`src/rtl/viterbi_decoder.sv`:
```
// ---------------------------------------------------------------------------
// viterbi_decoder
//   Hard-decision Viterbi decoder for the rate 1/2, K=3 convolutional code
//   (g1 = 111 -> c1, g0 = 101 -> c0). The decoder keeps four path metrics
//   and uses register-exchange survivors. One symbol is consumed per enabled
//   cycle. The decoded bit leaves the oldest end of the best state's survivor.
//
// Ports
//   clk     in   1  single clock, rising-edge state updates
//   rst     in   1  asynchronous active-low reset
//   enable  in   1  d_in carries a valid coded symbol this cycle
//   d_in    in   2  hard-decision coded symbol {c1,c0}
//   d_out   out  1  registered decoded bit (TB_DEPTH-1 enables of delay)
// ---------------------------------------------------------------------------
module viterbi_decoder #(
    parameter int TB_DEPTH = 16,
    parameter int PM_W     = 8
) (
    input  logic       clk,
    input  logic       rst,
    input  logic       enable,
    input  logic [1:0] d_in,
    output logic       d_out
);

    // Non-zero states start behind state 00 so the trellis is anchored to
    // the encoder's known start state.
    localparam logic [PM_W-1:0] START_BIAS = {2'b01, {(PM_W-2){1'b0}}};
    localparam logic [PM_W-1:0] MSB_MASK   = {1'b1, {(PM_W-1){1'b0}}};

    logic [PM_W-1:0]     metric_q     [4];
    logic [PM_W-1:0]     metric_d     [4];
    logic [TB_DEPTH-1:0] surv_q       [4];
    logic [TB_DEPTH-1:0] surv_d       [4];
    logic                d_out_q;
    logic                d_out_d;

    logic [PM_W-1:0]     cand0_s      [4];
    logic [PM_W-1:0]     cand1_s      [4];
    logic [PM_W-1:0]     acs_metric_s [4];
    logic [1:0]          sel_pred_s   [4];
    logic                all_msb_s;
    logic [1:0]          best_s;

    // Predecessor y (0 or 1) of destination state ns = {b, x} is {x, y}.
    function automatic logic [1:0] pred_state(input logic [1:0] ns, input logic y);
        return {ns[0], y};
    endfunction

    // Encoder output on the branch pred -> dest; the input bit is dest[1].
    function automatic logic [1:0] branch_sym(input logic [1:0] pred, input logic [1:0] dest);
        logic b;
        b = dest[1];
        return {b ^ pred[1] ^ pred[0], b ^ pred[0]};
    endfunction

    // Hamming distance between the received symbol and a branch symbol.
    function automatic logic [1:0] branch_metric(input logic [1:0] rx, input logic [1:0] expect_sym);
        logic [1:0] diff;
        diff = rx ^ expect_sym;
        return {1'b0, diff[1]} + {1'b0, diff[0]};
    endfunction

    // Add-compare-select for all four destination states, plus survivor exchange.
    always_comb begin
        for (int i = 0; i < 4; i++) begin
            cand0_s[i] = metric_q[pred_state(2'(i), 1'b0)]
                       + {{(PM_W-2){1'b0}},
                          branch_metric(d_in, branch_sym(pred_state(2'(i), 1'b0), 2'(i)))};
            cand1_s[i] = metric_q[pred_state(2'(i), 1'b1)]
                       + {{(PM_W-2){1'b0}},
                          branch_metric(d_in, branch_sym(pred_state(2'(i), 1'b1), 2'(i)))};
            // Strict less-than: a tie keeps the lower-indexed predecessor.
            if (cand1_s[i] < cand0_s[i]) begin
                sel_pred_s[i]   = pred_state(2'(i), 1'b1);
                acs_metric_s[i] = cand1_s[i];
            end else begin
                sel_pred_s[i]   = pred_state(2'(i), 1'b0);
                acs_metric_s[i] = cand0_s[i];
            end
            // Destination state's input bit (its MSB) enters at the LSB.
            surv_d[i] = {surv_q[sel_pred_s[i]][TB_DEPTH-2:0], (i >= 2) ? 1'b1 : 1'b0};
        end
    end

    // Normalization: once every metric is in the upper half, drop the MSB
    // from all of them; relative distances are preserved.
    always_comb begin
        all_msb_s = acs_metric_s[0][PM_W-1] & acs_metric_s[1][PM_W-1]
                  & acs_metric_s[2][PM_W-1] & acs_metric_s[3][PM_W-1];
        for (int i = 0; i < 4; i++) begin
            if (all_msb_s) begin
                metric_d[i] = acs_metric_s[i] & ~MSB_MASK;
            end else begin
                metric_d[i] = acs_metric_s[i];
            end
        end
    end

    // Best-state search (lowest index wins ties) and decoded bit selection.
    always_comb begin
        best_s = 2'd0;
        for (int i = 1; i < 4; i++) begin
            if (metric_d[i] < metric_d[best_s]) begin
                best_s = 2'(i);
            end else begin
                best_s = best_s;
            end
        end
        d_out_d = surv_d[best_s][TB_DEPTH-1];
    end

    // State registers: metrics, survivors and the output bit advance only on enable.
    always_ff @(posedge clk or negedge rst) begin
        if (!rst) begin
            for (int i = 0; i < 4; i++) begin
                metric_q[i] <= (i == 0) ? {PM_W{1'b0}} : START_BIAS;
                surv_q[i]   <= {TB_DEPTH{1'b0}};
            end
            d_out_q <= 1'b0;
        end else if (enable) begin
            for (int i = 0; i < 4; i++) begin
                metric_q[i] <= metric_d[i];
                surv_q[i]   <= surv_d[i];
            end
            d_out_q <= d_out_d;
        end
    end

    assign d_out = d_out_q;

endmodule

```
`config.mk`:
```
export PLATFORM = asap7
export DESIGN_NAME = viterbi_decoder
export DESIGN_NICKNAME = d
export VERILOG_FILES = /design/src/rtl/viterbi_decoder.sv
export SDC_FILE = /design/constraint.sdc
export NUM_CORES = 1
export LEC_CHECK = 0
export BUFFER_PORTS_ARGS = -buffer_cell BUFx2_ASAP7_75t_R
export CORE_UTILIZATION = 45
export CORNER = BC
export DETAILED_ROUTE_END_ITERATION = 12
export GPL_TIMING_DRIVEN = 0
export PLACE_DENSITY = 0.66
export SLEW_MARGIN = 20
export SYNTH_ARGS = -nofsm -noshare
export SYNTH_HDL_FRONTEND = slang
export SYNTH_SLANG_ARGS = --single-unit
```
`constraint.sdc`:
```
# times in ps, capacitances in fF
create_clock -name clk -period 630 [get_ports clk]
set_clock_uncertainty 10 [all_clocks]
set_input_delay 63 -clock clk [delete_from_list [all_inputs] [get_ports clk]]
set_output_delay 63 -clock clk [all_outputs]
set_load 1 [all_outputs]
```
`asap7_excerpts/config.mk`:
```
# Excerpt of asap7/config.mk
# A value set with ?= is a default, which the design's own settings replace.
export DONT_USE_CELLS          = *x1p*_ASAP7* *xp*_ASAP7*
export DONT_USE_CELLS          += SDF* ICG*
export MIN_ROUTING_LAYER       ?= M2
export MIN_CLK_ROUTING_LAYER   ?= M4
export MAX_ROUTING_LAYER       ?= M7
```
`asap7_excerpts/tech.lef`:
```
# Excerpt of asap7/lef/asap7_tech_1x_201209.lef
LAYER M1
  TYPE ROUTING ;
  DIRECTION VERTICAL ;
  PITCH 0.036 ;
  WIDTH 0.018 ;
END M1
LAYER M2
  TYPE ROUTING ;
  DIRECTION HORIZONTAL ;
  WIDTH 0.018 ;
  PITCH 0.045 0.036 ;
END M2
LAYER M3
  TYPE ROUTING ;
  DIRECTION VERTICAL ;
  PITCH 0.036 ;
  WIDTH 0.018 ;
END M3
LAYER M4
  TYPE ROUTING ;
  DIRECTION HORIZONTAL ;
  PITCH 0.048 ;
  WIDTH 0.024 ;
END M4
LAYER M5
  TYPE ROUTING ;
  DIRECTION VERTICAL ;
  PITCH 0.048 ;
  WIDTH 0.024 ;
END M5
LAYER M6
  TYPE ROUTING ;
  DIRECTION HORIZONTAL ;
  PITCH 0.064 ;
  WIDTH 0.032 ;
END M6
LAYER M7
  TYPE ROUTING ;
  DIRECTION VERTICAL ;
  PITCH 0.064 ;
  WIDTH 0.032 ;
  TYPE ROUTING ;
  DIRECTION VERTICAL ;
END M7
# Excerpt of asap7/lef/asap7sc7p5t_28_R_1x_220121a.lef
SITE asap7sc7p5t
  CLASS CORE ;
  SIZE 0.054 BY 0.270 ;
END asap7sc7p5t
```
`asap7_excerpts/setRC.tcl`:
```
# Excerpt of asap7/setRC.tcl
# Resistance in kohm and capacitance in fF, per um of wire. Final timing uses extracted values instead.
set_layer_rc -layer M2 -resistance 4.62311E-02 -capacitance 1.84542E-01
set_layer_rc -layer M3 -resistance 3.63251E-02 -capacitance 1.53955E-01
set_layer_rc -layer M4 -resistance 2.03083E-02 -capacitance 1.89434E-01
set_layer_rc -layer M5 -resistance 1.93005E-02 -capacitance 1.71593E-01
set_layer_rc -layer M6 -resistance 1.18619E-02 -capacitance 1.76146E-01
set_layer_rc -layer M7 -resistance 1.25311E-02 -capacitance 1.47030E-01
set_wire_rc -signal -resistance 3.23151E-02 -capacitance 1.73323E-01
set_wire_rc -clock -resistance 5.13971E-02 -capacitance 1.44549E-01
```
`asap7_excerpts/cells.lib`:
```
/* Parts of the Liberty data used for synthesis and timing (excerpt, values as in the source).
   Cells: for some kinds of gate, the type with the most instances after synthesis (run 1). Some
   cells of the worst setup path after layout (run 1) are included. Delay tables are given for some
   arcs of that path, cut to the rows and columns near its slews and loads. Of an arc's conditions,
   only those that set its delay on the path are kept. The other tables are samples, cut to their
   first index points. All files have the units and conditions of the first. Other cells, attributes
   and tables are omitted. */
/* asap7/lib/NLDM/asap7sc7p5t_AO_RVT_FF_nldm_211120.lib.gz */
library (asap7sc7p5t_AO_RVT_FF_nldm_211120) {
  delay_model : table_lookup;
  capacitive_load_unit (1,ff);
  leakage_power_unit : "1pW";
  time_unit : "1ps";
  voltage_unit : "1V";
  nom_temperature : 0;
  nom_voltage : 0.77;
  operating_conditions (PVT_0P77V_0C) {
    process : 1;
    temperature : 0;
    voltage : 0.77;
  }
  lu_table_template (delay_template_7x7_x1) {
    variable_1 : input_net_transition;
    variable_2 : total_output_net_capacitance;
  }
  cell (AO21x1_ASAP7_75t_R) {
    area : 0.08748;
    leakage_power () {
      value : 82.0151;
    }
    pin (Y) {
      direction : output;
      function : "(A1 * A2) + (B)";
    }
    pin (A1) {
      direction : input;
      capacitance : 0.620008;
      rise_capacitance : 0.620008;
      fall_capacitance : 0.611597;
    }
    pin (A2) {
      direction : input;
      capacitance : 0.634173;
      rise_capacitance : 0.634173;
      fall_capacitance : 0.634001;
    }
    pin (B) {
      direction : input;
      capacitance : 0.634463;
      rise_capacitance : 0.626818;
      fall_capacitance : 0.634463;
    }
  }
  cell (AO21x2_ASAP7_75t_R) {
    area : 0.10206;
    pin (Y) {
      direction : output;
      function : "(A1 * A2) + (B)";
      timing () {
        related_pin : "B";
        timing_sense : positive_unate;
        timing_type : combinational;
        when : "(!A1 * A2)";
        cell_fall (delay_template_7x7_x1) {
          index_1 ("10, 20");
          index_2 ("2.88, 5.76, 11.52");
          values ( \
            "21.7976, 25.9234, 33.1678", \
            "24.0298, 28.1465, 35.3374" \
          );
        }
      }
    }
    pin (A1) {
      direction : input;
      capacitance : 0.619635;
      rise_capacitance : 0.619635;
      fall_capacitance : 0.612907;
    }
    pin (A2) {
      direction : input;
      capacitance : 0.635558;
      rise_capacitance : 0.635482;
      fall_capacitance : 0.635558;
    }
    pin (B) {
      direction : input;
      capacitance : 0.635811;
      rise_capacitance : 0.628616;
      fall_capacitance : 0.635811;
    }
  }
}
/* asap7/lib/NLDM/asap7sc7p5t_INVBUF_RVT_FF_nldm_220122.lib.gz */
library (asap7sc7p5t_INVBUF_RVT_FF_nldm_211120) {
  lu_table_template (delay_template_7x7_x1) {
    variable_1 : input_net_transition;
    variable_2 : total_output_net_capacitance;
  }
  cell (BUFx3_ASAP7_75t_R) {
    area : 0.08748;
    pin (Y) {
      direction : output;
      function : "A";
      timing () {
        related_pin : "A";
        timing_sense : positive_unate;
        timing_type : combinational;
        cell_fall (delay_template_7x7_x1) {
          index_1 ("20, 40, 80");
          index_2 ("1.44, 2.88");
          values ( \
            "16.8735, 18.4813", \
            "21.4569, 23.1935", \
            "27.9178, 29.7985" \
          );
        }
      }
    }
    pin (A) {
      direction : input;
      capacitance : 0.693513;
      rise_capacitance : 0.693366;
      fall_capacitance : 0.693513;
    }
  }
  cell (INVx1_ASAP7_75t_R) {
    area : 0.04374;
    leakage_power () {
      value : 32.6162;
    }
    pin (Y) {
      direction : output;
      function : "!A";
    }
    pin (A) {
      direction : input;
      capacitance : 0.683716;
      rise_capacitance : 0.683678;
      fall_capacitance : 0.683716;
    }
  }
  cell (INVx6_ASAP7_75t_R) {
    area : 0.11664;
    pin (Y) {
      direction : output;
      function : "!A";
      timing () {
        related_pin : "A";
        timing_sense : negative_unate;
        timing_type : combinational;
        cell_rise (delay_template_7x7_x1) {
          index_1 ("5, 10, 20");
          index_2 ("5.76, 11.52, 23.04");
          values ( \
            "5.78069, 8.4546, 13.6295", \
            "7.34842, 10.0956, 15.4003", \
            "9.58456, 13.2167, 18.8423" \
          );
        }
      }
    }
    pin (A) {
      direction : input;
      capacitance : 3.86653;
      rise_capacitance : 3.86653;
      fall_capacitance : 3.86425;
    }
  }
}
/* asap7/lib/NLDM/asap7sc7p5t_OA_RVT_FF_nldm_211120.lib.gz */
library (asap7sc7p5t_OA_RVT_FF_nldm_211120) {
  lu_table_template (delay_template_7x7_x1) {
    variable_1 : input_net_transition;
    variable_2 : total_output_net_capacitance;
  }
  cell (OA211x2_ASAP7_75t_R) {
    area : 0.11664;
    leakage_power () {
      value : 109.87;
    }
    pin (Y) {
      direction : output;
      function : "(A1 * B * C) + (A2 * B * C)";
      timing () {
        related_pin : "C";
        timing_sense : positive_unate;
        timing_type : combinational;
        when : "(A1 * A2 * B)";
        cell_fall (delay_template_7x7_x1) {
          index_1 ("5, 10");
          index_2 ("1.44, 2.88");
          values ( \
            "27.1437, 30.0481", \
            "28.6706, 31.5883" \
          );
        }
      }
    }
    pin (A1) {
      direction : input;
      capacitance : 0.541166;
      rise_capacitance : 0.536639;
      fall_capacitance : 0.541166;
    }
    pin (A2) {
      direction : input;
      capacitance : 0.570419;
      rise_capacitance : 0.570067;
      fall_capacitance : 0.570419;
    }
    pin (B) {
      direction : input;
      capacitance : 0.437017;
      rise_capacitance : 0.437017;
      fall_capacitance : 0.430291;
    }
    pin (C) {
      direction : input;
      capacitance : 0.447261;
      rise_capacitance : 0.447261;
      fall_capacitance : 0.439142;
    }
  }
}
/* asap7/lib/NLDM/asap7sc7p5t_SIMPLE_RVT_FF_nldm_211120.lib.gz */
library (asap7sc7p5t_SIMPLE_RVT_FF_nldm_250407) {
  lu_table_template (delay_template_7x7) {
    variable_1 : input_net_transition;
    variable_2 : total_output_net_capacitance;
  }
  cell (NAND2x1_ASAP7_75t_R) {
    area : 0.08748;
    cell_leakage_power : 73.0228;
    leakage_power () {
      value : 73.0228;
    }
    pin (Y) {
      direction : output;
      function : "(!A) + (!B)";
    }
    pin (A) {
      direction : input;
      capacitance : 1.07898;
      rise_capacitance : 1.07898;
      fall_capacitance : 1.04531;
    }
    pin (B) {
      direction : input;
      capacitance : 1.08055;
      rise_capacitance : 1.07894;
      fall_capacitance : 1.08055;
    }
  }
  cell (OR4x2_ASAP7_75t_R) {
    area : 0.11664;
    pin (Y) {
      direction : output;
      function : "(A) + (B) + (C) + (D)";
      timing () {
        related_pin : "A";
        timing_sense : positive_unate;
        timing_type : combinational;
        cell_fall (delay_template_7x7) {
          index_1 ("10, 20");
          index_2 ("2.88, 5.76, 11.52");
          values ( \
            "32.2239, 37.4677, 46.0599", \
            "34.8224, 40.0703, 48.6542" \
          );
        }
      }
    }
    pin (A) {
      direction : input;
      capacitance : 0.656953;
      rise_capacitance : 0.656953;
      fall_capacitance : 0.655805;
    }
    pin (B) {
      direction : input;
      capacitance : 0.61397;
      rise_capacitance : 0.602273;
      fall_capacitance : 0.61397;
    }
    pin (C) {
      direction : input;
      capacitance : 0.611683;
      rise_capacitance : 0.599487;
      fall_capacitance : 0.611683;
    }
    pin (D) {
      direction : input;
      capacitance : 0.629715;
      rise_capacitance : 0.616013;
      fall_capacitance : 0.629715;
    }
  }
  cell (XNOR2x2_ASAP7_75t_R) {
    area : 0.16038;
    pin (Y) {
      direction : output;
      function : "(A * B) + (!A * !B)";
      timing () {
        related_pin : "A";
        timing_sense : non_unate;
        timing_type : combinational;
        cell_rise (delay_template_7x7) {
          index_1 ("5, 10");
          index_2 ("2.88, 5.76, 11.52");
          values ( \
            "23.0027, 27.0735, 34.8093", \
            "24.1635, 28.2302, 35.9698" \
          );
        }
      }
    }
    pin (A) {
      direction : input;
      capacitance : 1.08224;
      rise_capacitance : 1.07583;
      fall_capacitance : 1.08224;
    }
    pin (B) {
      direction : input;
      capacitance : 1.01434;
      rise_capacitance : 1.01434;
      fall_capacitance : 0.918217;
    }
  }
}
/* asap7/lib/NLDM/asap7sc7p5t_SEQ_RVT_FF_nldm_220123.lib */
library (asap7sc7p5t_SEQ_RVT_FF_nldm_220123) {
  lu_table_template (delay_template_7x7) {
    variable_1 : input_net_transition;
    variable_2 : total_output_net_capacitance;
  }
  power_lut_template (passive_power_template_7x1) {
    variable_1 : input_transition_time;
  }
  cell (DFFASRHQNx1_ASAP7_75t_R) {
    area : 0.37908;
    leakage_power () {
      value : 190.671;
    }
    pin (QN) {
      direction : output;
      function : "IQN";
      timing () {
        related_pin : "CLK";
        timing_sense : non_unate;
        timing_type : rising_edge;
        cell_fall (delay_template_7x7) {
          index_1 ("10, 20, 40");
          index_2 ("0.72, 1.44");
          values ( \
            "38.0546, 41.9779", \
            "40.8568, 44.7739", \
            "45.0069, 48.9207" \
          );
        }
      }
    }
    pin (CLK) {
      direction : input;
      capacitance : 0.503152;
      rise_capacitance : 0.503152;
      fall_capacitance : 0.502958;
      internal_power () {
        when : "(!D * !RESETN * !SETN * !QN)";
        rise_power (passive_power_template_7x1) {
          index_1 ("5, 10");
          values ( \
            "0.3345, 0.32966" \
          );
        }
      }
    }
    pin (D) {
      direction : input;
      capacitance : 0.623429;
      rise_capacitance : 0.623429;
      fall_capacitance : 0.620511;
    }
    pin (RESETN) {
      direction : input;
      capacitance : 0.802909;
      rise_capacitance : 0.802909;
      fall_capacitance : 0.800303;
    }
    pin (SETN) {
      direction : input;
      capacitance : 1.16446;
      rise_capacitance : 1.16211;
      fall_capacitance : 1.16446;
    }
    ff (IQN,IQNN) {
      clear : "!SETN";
      clocked_on : "CLK";
      next_state : "!D";
      preset : "!RESETN";
    }
  }
}
```
# Cells and area after synthesis (run 1), for the excerpt's cell types
# synth_cells_by_type
cell_type,n,total_area_um2
AO21x1,121,10.585
NAND2x1,98,8.573
INVx1,94,4.112
DFFASRHQNx1,87,32.980
OA211x2,72,8.398
XNOR2x2,37,5.934
BUFx3,5,0.437
OR4x2,1,0.117
AO21x2,1,0.102
other types (40),458,51.642
all cells,974,122.880

# Worst setup path after layout (run 1), arc by arc
# Extracted parasitics: loads include the wires, and delays are computed at the effective capacitance, not at the whole load.
# layout_launch
path_kind,reg-to-reg
launch_clock_arrival_ps,51.8
# layout_arcs
cell_type,pins,edge_in_out,input_wire_delay_ps,input_transition_ps,fanout,load_fF,cell_delay_ps,t_out_ps
DFFASRHQNx1,CLK to QN,rise to fall,0.0,26.0,1,1.37,45.6,97.4
BUFx6f,A to Y,fall to fall,0.1,18.6,2,4.75,16.9,114.4
INVx6,A to Y,fall to rise,0.4,8.1,2,3.47,5.6,120.4
NAND2x2,B to Y,rise to fall,0.5,6.2,1,2.13,6.2,127.1
FAx1,A to CON,fall to rise,0.1,10.1,4,3.82,31.3,158.5
FAx1,CON to SN,rise to fall,0.0,59.4,1,0.92,16.7,175.3
BUFx3,A to Y,fall to fall,0.1,23.6,2,2.41,18.6,194.0
XNOR2x2,A to Y,fall to rise,0.5,8.3,3,3.33,24.1,218.6
AO31x2,B to Y,rise to rise,0.7,15.7,1,0.67,18.9,238.2
AO221x1,B1 to Y,rise to rise,0.1,7.5,1,0.57,17.1,255.3
AO221x1,A2 to Y,rise to rise,0.1,8.7,2,1.98,24.6,279.9
AOI21x1,A2 to Y,rise to fall,0.2,17.1,4,3.14,13.2,293.3
(+4 left out),--,--,--,--,--,--,--,--
OR4x2,A to Y,fall to fall,0.1,10.2,6,5.57,36.8,451.4
AO21x2,A1 to Y,fall to fall,0.7,23.9,3,2.44,24.6,476.6
AO32x1,A3 to Y,fall to fall,0.4,11.2,1,0.50,22.5,499.5
OA211x2,C to Y,fall to fall,0.0,7.7,2,2.05,29.1,528.6
AO21x2,B to Y,fall to fall,0.2,12.9,3,3.55,23.1,551.9
BUFx6f,A to Y,fall to fall,0.6,14.1,5,3.99,15.1,567.7
OR4x1,C to Y,fall to fall,0.3,7.2,1,0.68,25.2,593.2
AND4x1,D to Y,fall to fall,0.1,9.6,1,0.88,13.9,607.1
OR5x1,B to Y,fall to fall,0.1,7.1,1,1.67,31.9,639.2
AOI211x1,B to Y,fall to rise,0.3,16.8,2,2.20,17.7,657.2
OA211x2,A2 to Y,rise to rise,0.1,26.7,1,1.17,23.8,681.1
AOI211x1,C to Y,rise to fall,0.1,9.6,1,0.74,7.2,688.5
# layout_path_end
t_arrival_ps,688.5
t_required_ps,662.8
slack_ps,-25.7

==> flow_summary_export.csv, run 1 <==
group,metric,value,unit
worst_setup_path,cp_data_arrival_time,689,ps
final_layout,final_util,51.72,%
timing,fin_crit_sh,104.1,%
route,wl_per_cell,2.342,um
yosys,synth_area,122.9,um2
grt,track_usage,10.17,%
worst_setup_path,end_kind,"flop",
yosys,synthAdderAreaFrac,2.278,%
yosys,synth_comb_area_leader,"compound AO/OA/AOI/OAI gates",
timing,hold_violations,0,
placed_design,port_buffers,5,
final_layout,nets,1127,
worst_setup_path,crit_type,"reg -> reg",
placed_design,dp.final_hpwl,2.130,mm
yosys,ys_seq_elements,87,
clock_tree,clock-sinks,87,
final_layout,n_antenna_cell,0,
yosys,synth_xor_area_share,7.606,%
clock_tree,postCtsHoldBufs,0,
yosys,async_flop_share,100.0,%
route,routed-via-count,9712,
worst_setup_path,cp_max_fo,7,
worst_hold_path,hold_path.class,"in -> async",
yosys,syn_avg_cell_area,0.1262,um2
yosys,seq_area_frac_synth,26.84,%
timing,timing.final.crit_period,655.7,ps
placed_design,place_ws,-132.1,ps
worst_setup_path,cp-start-kind,"flop",
floorplan,dieHeight,18.52,um
outcome,violations,"setup timing",
timing,finalSetupViolCount,1,
clock_tree,cts_htree_levels,3,
yosys,synth-warning-count,1,
grt,overflow,0,
clock_tree,cts_tree,"done",
yosys,yosys.area_share.simple,21.58,%
worst_setup_path,required,663,ps
timing,maxSlewHeadroom,78.91,%
yosys,ys.flop_type,"DFFASRHQNx1",
timing,worst_pin_slew,67.48,ps
worst_setup_path,rrSetupSlack,-26,ps
route,first_iter_violations,296,
yosys,synth_compound_area_share,34.29,%
clock_tree,cts_buffers,9,
route,wl,2.906,mm
floorplan,die_w,18.52,um
outcome,status,"finished, violations left",
final_layout,syn2layout_area_growth,12.29,%
grt,grt_max_degree,88,
floorplan,io_pins,6,
clock_tree,root_buffer,"BUFx4",
yosys,synth.distinct_cells,49,
route,ant_nets,0,
clock_tree,clk_latency,53,ps
final_layout,drive_gt1_share,37.11,%
run,maxCapViolations,0,
timing,slew_violations,0,
timing,clock.fmax,1525,MHz
timing,rsz0062_at_grt,"true",
route,vias_per_cell,7.826,
route,drc,0,
timing,worst_slack,-25.72,ps
timing,holdWs,8.445,ps
route,drtPass1Iterations,4,
grt,grt_pass1_vias,8353,
floorplan,rows,60,
yosys,synth_cells,974,
placed_design,place.gp.congestion,0.5656,
grt,grt_pass1_wl,4.461,mm
floorplan,core-area,266.8,um2
floorplan,initial_core_util,46.05,%
clock_tree,clock_path_buffers,2,
clock_tree,cts.clk_slew.worst_paths,26,ps
floorplan,die-area,343.1,um2
## cells in the mapped netlist, types with 2 or more instances
| cell | number | area (um2) |
|---|---|---|
| OAI21x1 | 21 | 2.449 |
| BUFx6f | 4 | 0.5832 |
| AO221x1 | 12 | 1.750 |
| OR5x1 | 5 | 0.5832 |
| NAND3x1 | 3 | 0.4811 |
| AO32x1 | 7 | 0.8165 |
| OA211x2 | 72 | 8.398 |
| AO31x2 | 7 | 1.633 |
| BUFx2 | 52 | 3.791 |
| XNOR2x1 | 3 | 0.5249 |
| AOI221x1 | 2 | 0.4082 |
| AO22x1 | 9 | 1.181 |
| OAI22x1 | 11 | 1.604 |
| XOR2x2 | 18 | 2.887 |
| AO33x2 | 2 | 0.2916 |
| NOR3x1 | 5 | 0.8019 |
| AO21x1 | 121 | 10.59 |
| OR2x2 | 17 | 1.487 |
| INVx1 | 94 | 4.112 |
| BUFx3 | 5 | 0.4374 |
| XNOR2x2 | 37 | 5.934 |
| OA31x2 | 2 | 0.4374 |
| AOI211x1 | 9 | 1.575 |
| AO211x2 | 8 | 1.866 |
| OR3x1 | 36 | 3.149 |
| MAJx2 | 12 | 1.575 |
| AOI22x1 | 6 | 0.8748 |
| AND3x1 | 17 | 1.487 |
| AND4x1 | 11 | 1.123 |
| FAx1 | 6 | 1.225 |
| OA21x2 | 44 | 4.491 |
| NOR2x1 | 31 | 2.712 |
| NAND2x1 | 98 | 8.573 |
| DFFASRHQNx1 | 87 | 32.98 |
| OR4x1 | 14 | 1.429 |
| AND2x2 | 47 | 4.112 |
| OA22x2 | 3 | 0.4374 |
| AOI21x1 | 25 | 2.916 |
## kinds of logic after synthesis
kind of cell / count (synthesis)
XOR/XNOR: 58
other: 1
AND/OR/NAND/NOR: 289
adder cells (fa/ha/maj): 18
AO/OA/AOI/OAI: 364
flip-flops: 87
buffers and inverters: 157
## registers in the layout, summed over array words and instances (netlist names)
| name | flops |
|---|---|
| surv_q | 54 |
| metric_q | 32 |
| d_out | 1 |
## per-layer routing
metal | track usage [%] | wire length, um | vias to the layer above
M7 | 0 | 0 | -
M6 | 0 | 0 | 0
M5 | 0.9272 | 17 | 0
M4 | 2.057 | 248 | 18
M3 | 20.75 | 1441 | 529
M2 | 25.57 | 1199 | 5530
M1 | - | - | 3635
## cell usage in the layout (no fill, tap or decap), drive strengths merged, types with 12 or more instances in the layout
cell type / instances
MAJ: 12
OA211: 72
NOR2: 31
AO21: 122
OAI21: 21
BUF: 115
INV: 99
AOI21: 25
OR2: 17
XOR2: 18
OA21: 44
AO221: 12
OR4: 15
OR3: 37
XNOR2: 40
TIEHI: 87
AND3: 18
AND2: 48
NAND2: 98
DFFASRHQN: 87
## cell type report
class	instances	area (um2)
sequential	87	32.98
fill	1499	128.8
tap	120	3.499
clock buffer	9	0.9185
buffer	61	5.001
inverter	96	4.447
multi-input combinational	729	81.14
tie	87	3.805
timing repair buffer	45	4.549
clock inverter	7	1.648
## per-stage QoR
step | std cells | area, um2 | TNS, ps
finish | 1241 | 138.0 | -25.72
global route | 1241 | 138.0 | -42.06
CTS | 1235 | 137.0 | -17.31
detailed placement | 1185 | 130.6 | -132.1
global placement | 1185 | 130.6 | -130.9
floorplan | 1060 | 126.7 | -40.50
## timing repair
item / 4_1_cts / 5_1_grt
pin swaps: 25 / 14
endpoints found under the setup margin: 1 / 1
resized for setup: 36 / 1
setup buffers: 33 / 4
gates cloned: 1 / 0
## critical path, cell delays in order, from the launching register on
cell and delay (ps):
DFFASRHQNx1 46, BUFx6f 17, INVx6 6, NAND2x2 6, FAx1 48, BUFx3 19
XNOR2x2 24, AO31x2 19, AO221x1 17, AO221x1 25, AOI21x1 13, OR3x2 35
AO221x1 30, AO32x1 30, AO221x1 25, OR4x2 37, AO21x2 25, AO32x1 23
OA211x2 29, AO21x2 23, BUFx6f 15, OR4x1 25, AND4x1 14, OR5x1 32
AOI211x1 18, OA211x2 24, AOI211x1 7
## path summary, 6_finish.rpt
path,start,depth (start not counted),endpoint
setup / recovery,metric_q[24],26,d_out
hold / removal,rst,2,surv_q[5]
setup reg to reg,metric_q[24],26,d_out
hold reg to reg,surv_q[0],1,surv_q[0]
max in group asynchronous,rst,3,metric_q[30]
min in group clk,surv_q[0],1,surv_q[0]
Power of run 1 is not shown: default switching activity piles up to over one toggle a cycle in this logic, so the estimate is an artifact.
==> inputs of run 2 (changes only) <==
--- a/config.mk
+++ b/config.mk
@@ -6,6 +6,7 @@
 export NUM_CORES = 1
 export LEC_CHECK = 0
 export BUFFER_PORTS_ARGS = -buffer_cell BUFx2_ASAP7_75t_R
+export CORE_ASPECT_RATIO = 1.25
 export CORE_UTILIZATION = 45
 export CORNER = BC
 export DETAILED_ROUTE_END_ITERATION = 12
==> run 2 against run 1 <==
  * The flow still finishes with violations (setup timing)
  * Critical path depth fell by 2
  * Non-clock buffer count fell by 3
  * Maximum frequency fell by 0.25%
  * Register-to-register slack got worse by 2 ps
  * Count of clock-buffer cells in the layout rose by 2
  * Die area rose by 0.13%
  * Final cell count rose by 1.0%
  * Critical endpoint unchanged
  * Highest routed layer unchanged
==> flow_summary_export.csv, run 2 (synthesis gave the netlist of run 1 again) <==
group,metric,value,unit
outcome,status,"finished, violations left",
outcome,violations,"setup timing",
clock_tree,cts_tree,"done",
route,ant_nets,0,
grt,track_usage,10.27,%
final_layout,multi_input_area,81.21,um2
route,drtPass1Iterations,6,
floorplan,rows,68,
worst_setup_path,r2r_end,"d_out",
timing,fin_crit_sh,104.3,%
timing,maxSlewHeadroom,74.04,%
grt,grt_pass1_vias,8548,
final_layout,mostFrequentLayoutCell,"AO21x1",
final_layout,layout_common_cells,"119 x AO21x1, 95 x NAND2x1, 88 x INVx1",
worst_setup_path,rr_startpoint,"metric_q[16]",
placed_design,place.gp.congestion,0.6071,
final_layout,regMostFlops,"surv_q",
final_layout,nets,1124,
timing,worst_slack,-27.35,ps
final_layout,drive_gt1_share,36.85,%
placed_design,port_buffers,5,
route,vias_per_cell,7.584,
final_layout,final-seq-area,32.98,um2
floorplan,core-area,270.7,um2
floorplan,dieHeight,20.48,um
clock_tree,root_buffer,"BUFx4",
worst_setup_path,required,664,ps
clock_tree,cts_buffers,9,
grt,grt_pass1_wl,4.452,mm
worst_setup_path,crit_type,"reg -> reg",
worst_setup_path,rrSetupSlack,-27,ps
floorplan,die-area,343.6,um2
run,maxCapViolations,0,
floorplan,initial_core_util,45.40,%
clock_tree,clock-sinks,87,
worst_setup_path,end_kind,"flop",
timing,holdWs,6.801,ps
worst_setup_path,cp_max_fo,7,
clock_tree,cts_htree_levels,3,
timing,slew_violations,0,
clock_tree,postCtsHoldBufs,0,
timing,hold_violations,0,
route,wl,2.905,mm
placed_design,place_inst,1201,
worst_setup_path,cp_data_arrival_time,691,ps
route,wl_per_cell,2.317,um
floorplan,io_pins,6,
final_layout,n_antenna_cell,0,
grt,grt_max_degree,88,
timing,clock.fmax,1521,MHz
timing,rsz0062_at_grt,"true",
route,drc,0,
worst_hold_path,hold_path.class,"in -> async",
final_layout,syn2layout_area_growth,12.04,%
worst_setup_path,cp-start-kind,"flop",
route,first_iter_violations,231,
timing,finalSetupViolCount,1,
timing,worst_pin_slew,83.06,ps
final_layout,fillCellCount,1489,
clock_tree,clock_path_buffers,2,
floorplan,die_w,16.78,um
timing,timing.final.crit_period,657.4,ps
grt,overflow,0,
placed_design,dp.final_hpwl,2.200,mm
clock_tree,cts.clk_slew.worst_paths,23,ps
final_layout,largest_reg_flops,54,
final_layout,stdcell_count,1254,
route,routed-via-count,9510,
clock_tree,clk_latency,52,ps
worst_setup_path,r2r_cells,24,
## run 2: cell types whose count changed in the layout (fill, tap and decap cells not counted), moves of 2 or more
cell,previous run,this run
AO21x1,117,119
AO21x2,5,3
BUFx12f,0,2
BUFx3,43,38
CKINVDCx6p67,2,0
INVx4,0,2
## run 2: through the flow
stage                     setup slack (ps)  utilization, %  setup TNS, ps  instance area [um2]
after global routing                -41.96           50.87         -41.96                137.7
final                               -27.35           50.87         -27.35                137.7
after detailed placement            -143.5           48.42         -143.5                131.0
after CTS                           -23.15           50.54         -23.15                136.8
after global placement              -141.3           48.41         -141.3                131.0
after floorplan                     -40.50               -         -40.50                126.7
## run 2: worst max-delay path by stage
stage	slack [ps]	endpoint	from	depth (start not counted)
6_report	-27	d_out	metric_q[16]	24
5_1_grt	-42	d_out	metric_q[8]	27
4_1_cts	-23	d_out	metric_q[24]	26
3_5_place_dp	-144	d_out	d_in[1]	25
3_3_place_gp	-141	d_out	d_in[1]	25
2_1_floorplan	-40	d_out	d_in[1]	25
## run 2: area by class of cell
| class | count | share of cell area [%] |
|---|---|---|
| Clock buffer | 11 | 0.8472 |
| Sequential cell | 87 | 23.95 |
| Timing Repair Buffer | 42 | 3.368 |
| Inverter | 96 | 3.219 |
| Clock inverter | 5 | 0.3495 |
| Multi-Input combinational cell | 729 | 58.99 |
| Tap cell | 136 | 2.880 |
| Buffer | 61 | 3.632 |
| Tie cell | 87 | 2.764 |
## run 2: timing repair
action | CTS | global route
gates resized for setup | 39 | 1
setup buffers | 33 | 2
pin swaps | 32 | 8
setup endpoints to repair | 1 | 1
## run 2: worst max-delay path, stage by stage (launching register included)
cell	delay, ps
DFFASRHQNx1	45
BUFx6f	17
BUFx3	18
MAJx2	30
OR3x1	28
XNOR2x1	24
AO33x2	39
OR3x1	29
OR3x2	36
AO221x1	30
AO32x1	32
AO221x1	26
OR4x2	37
OA211x2	32
OR2x2	17
OA211x2	28
AO21x2	22
BUFx6f	15
BUFx6f	13
OR3x1	23
AND3x1	14
OR4x1	27
AOI211x1	17
OA211x2	24
AOI211x1	7
## run 2: per-layer routing
layer | wire length [um] | track usage (%) | vias to the layer above
M7 | 0 | 0 | -
M6 | 0 | 0 | 0
M5 | 49 | 2.103 | 0
M4 | 216 | 1.218 | 33
M3 | 1583 | 23.31 | 475
M2 | 1056 | 22.71 | 5373
M1 | - | - | 3629
Power of run 2 is left out for the same reason.
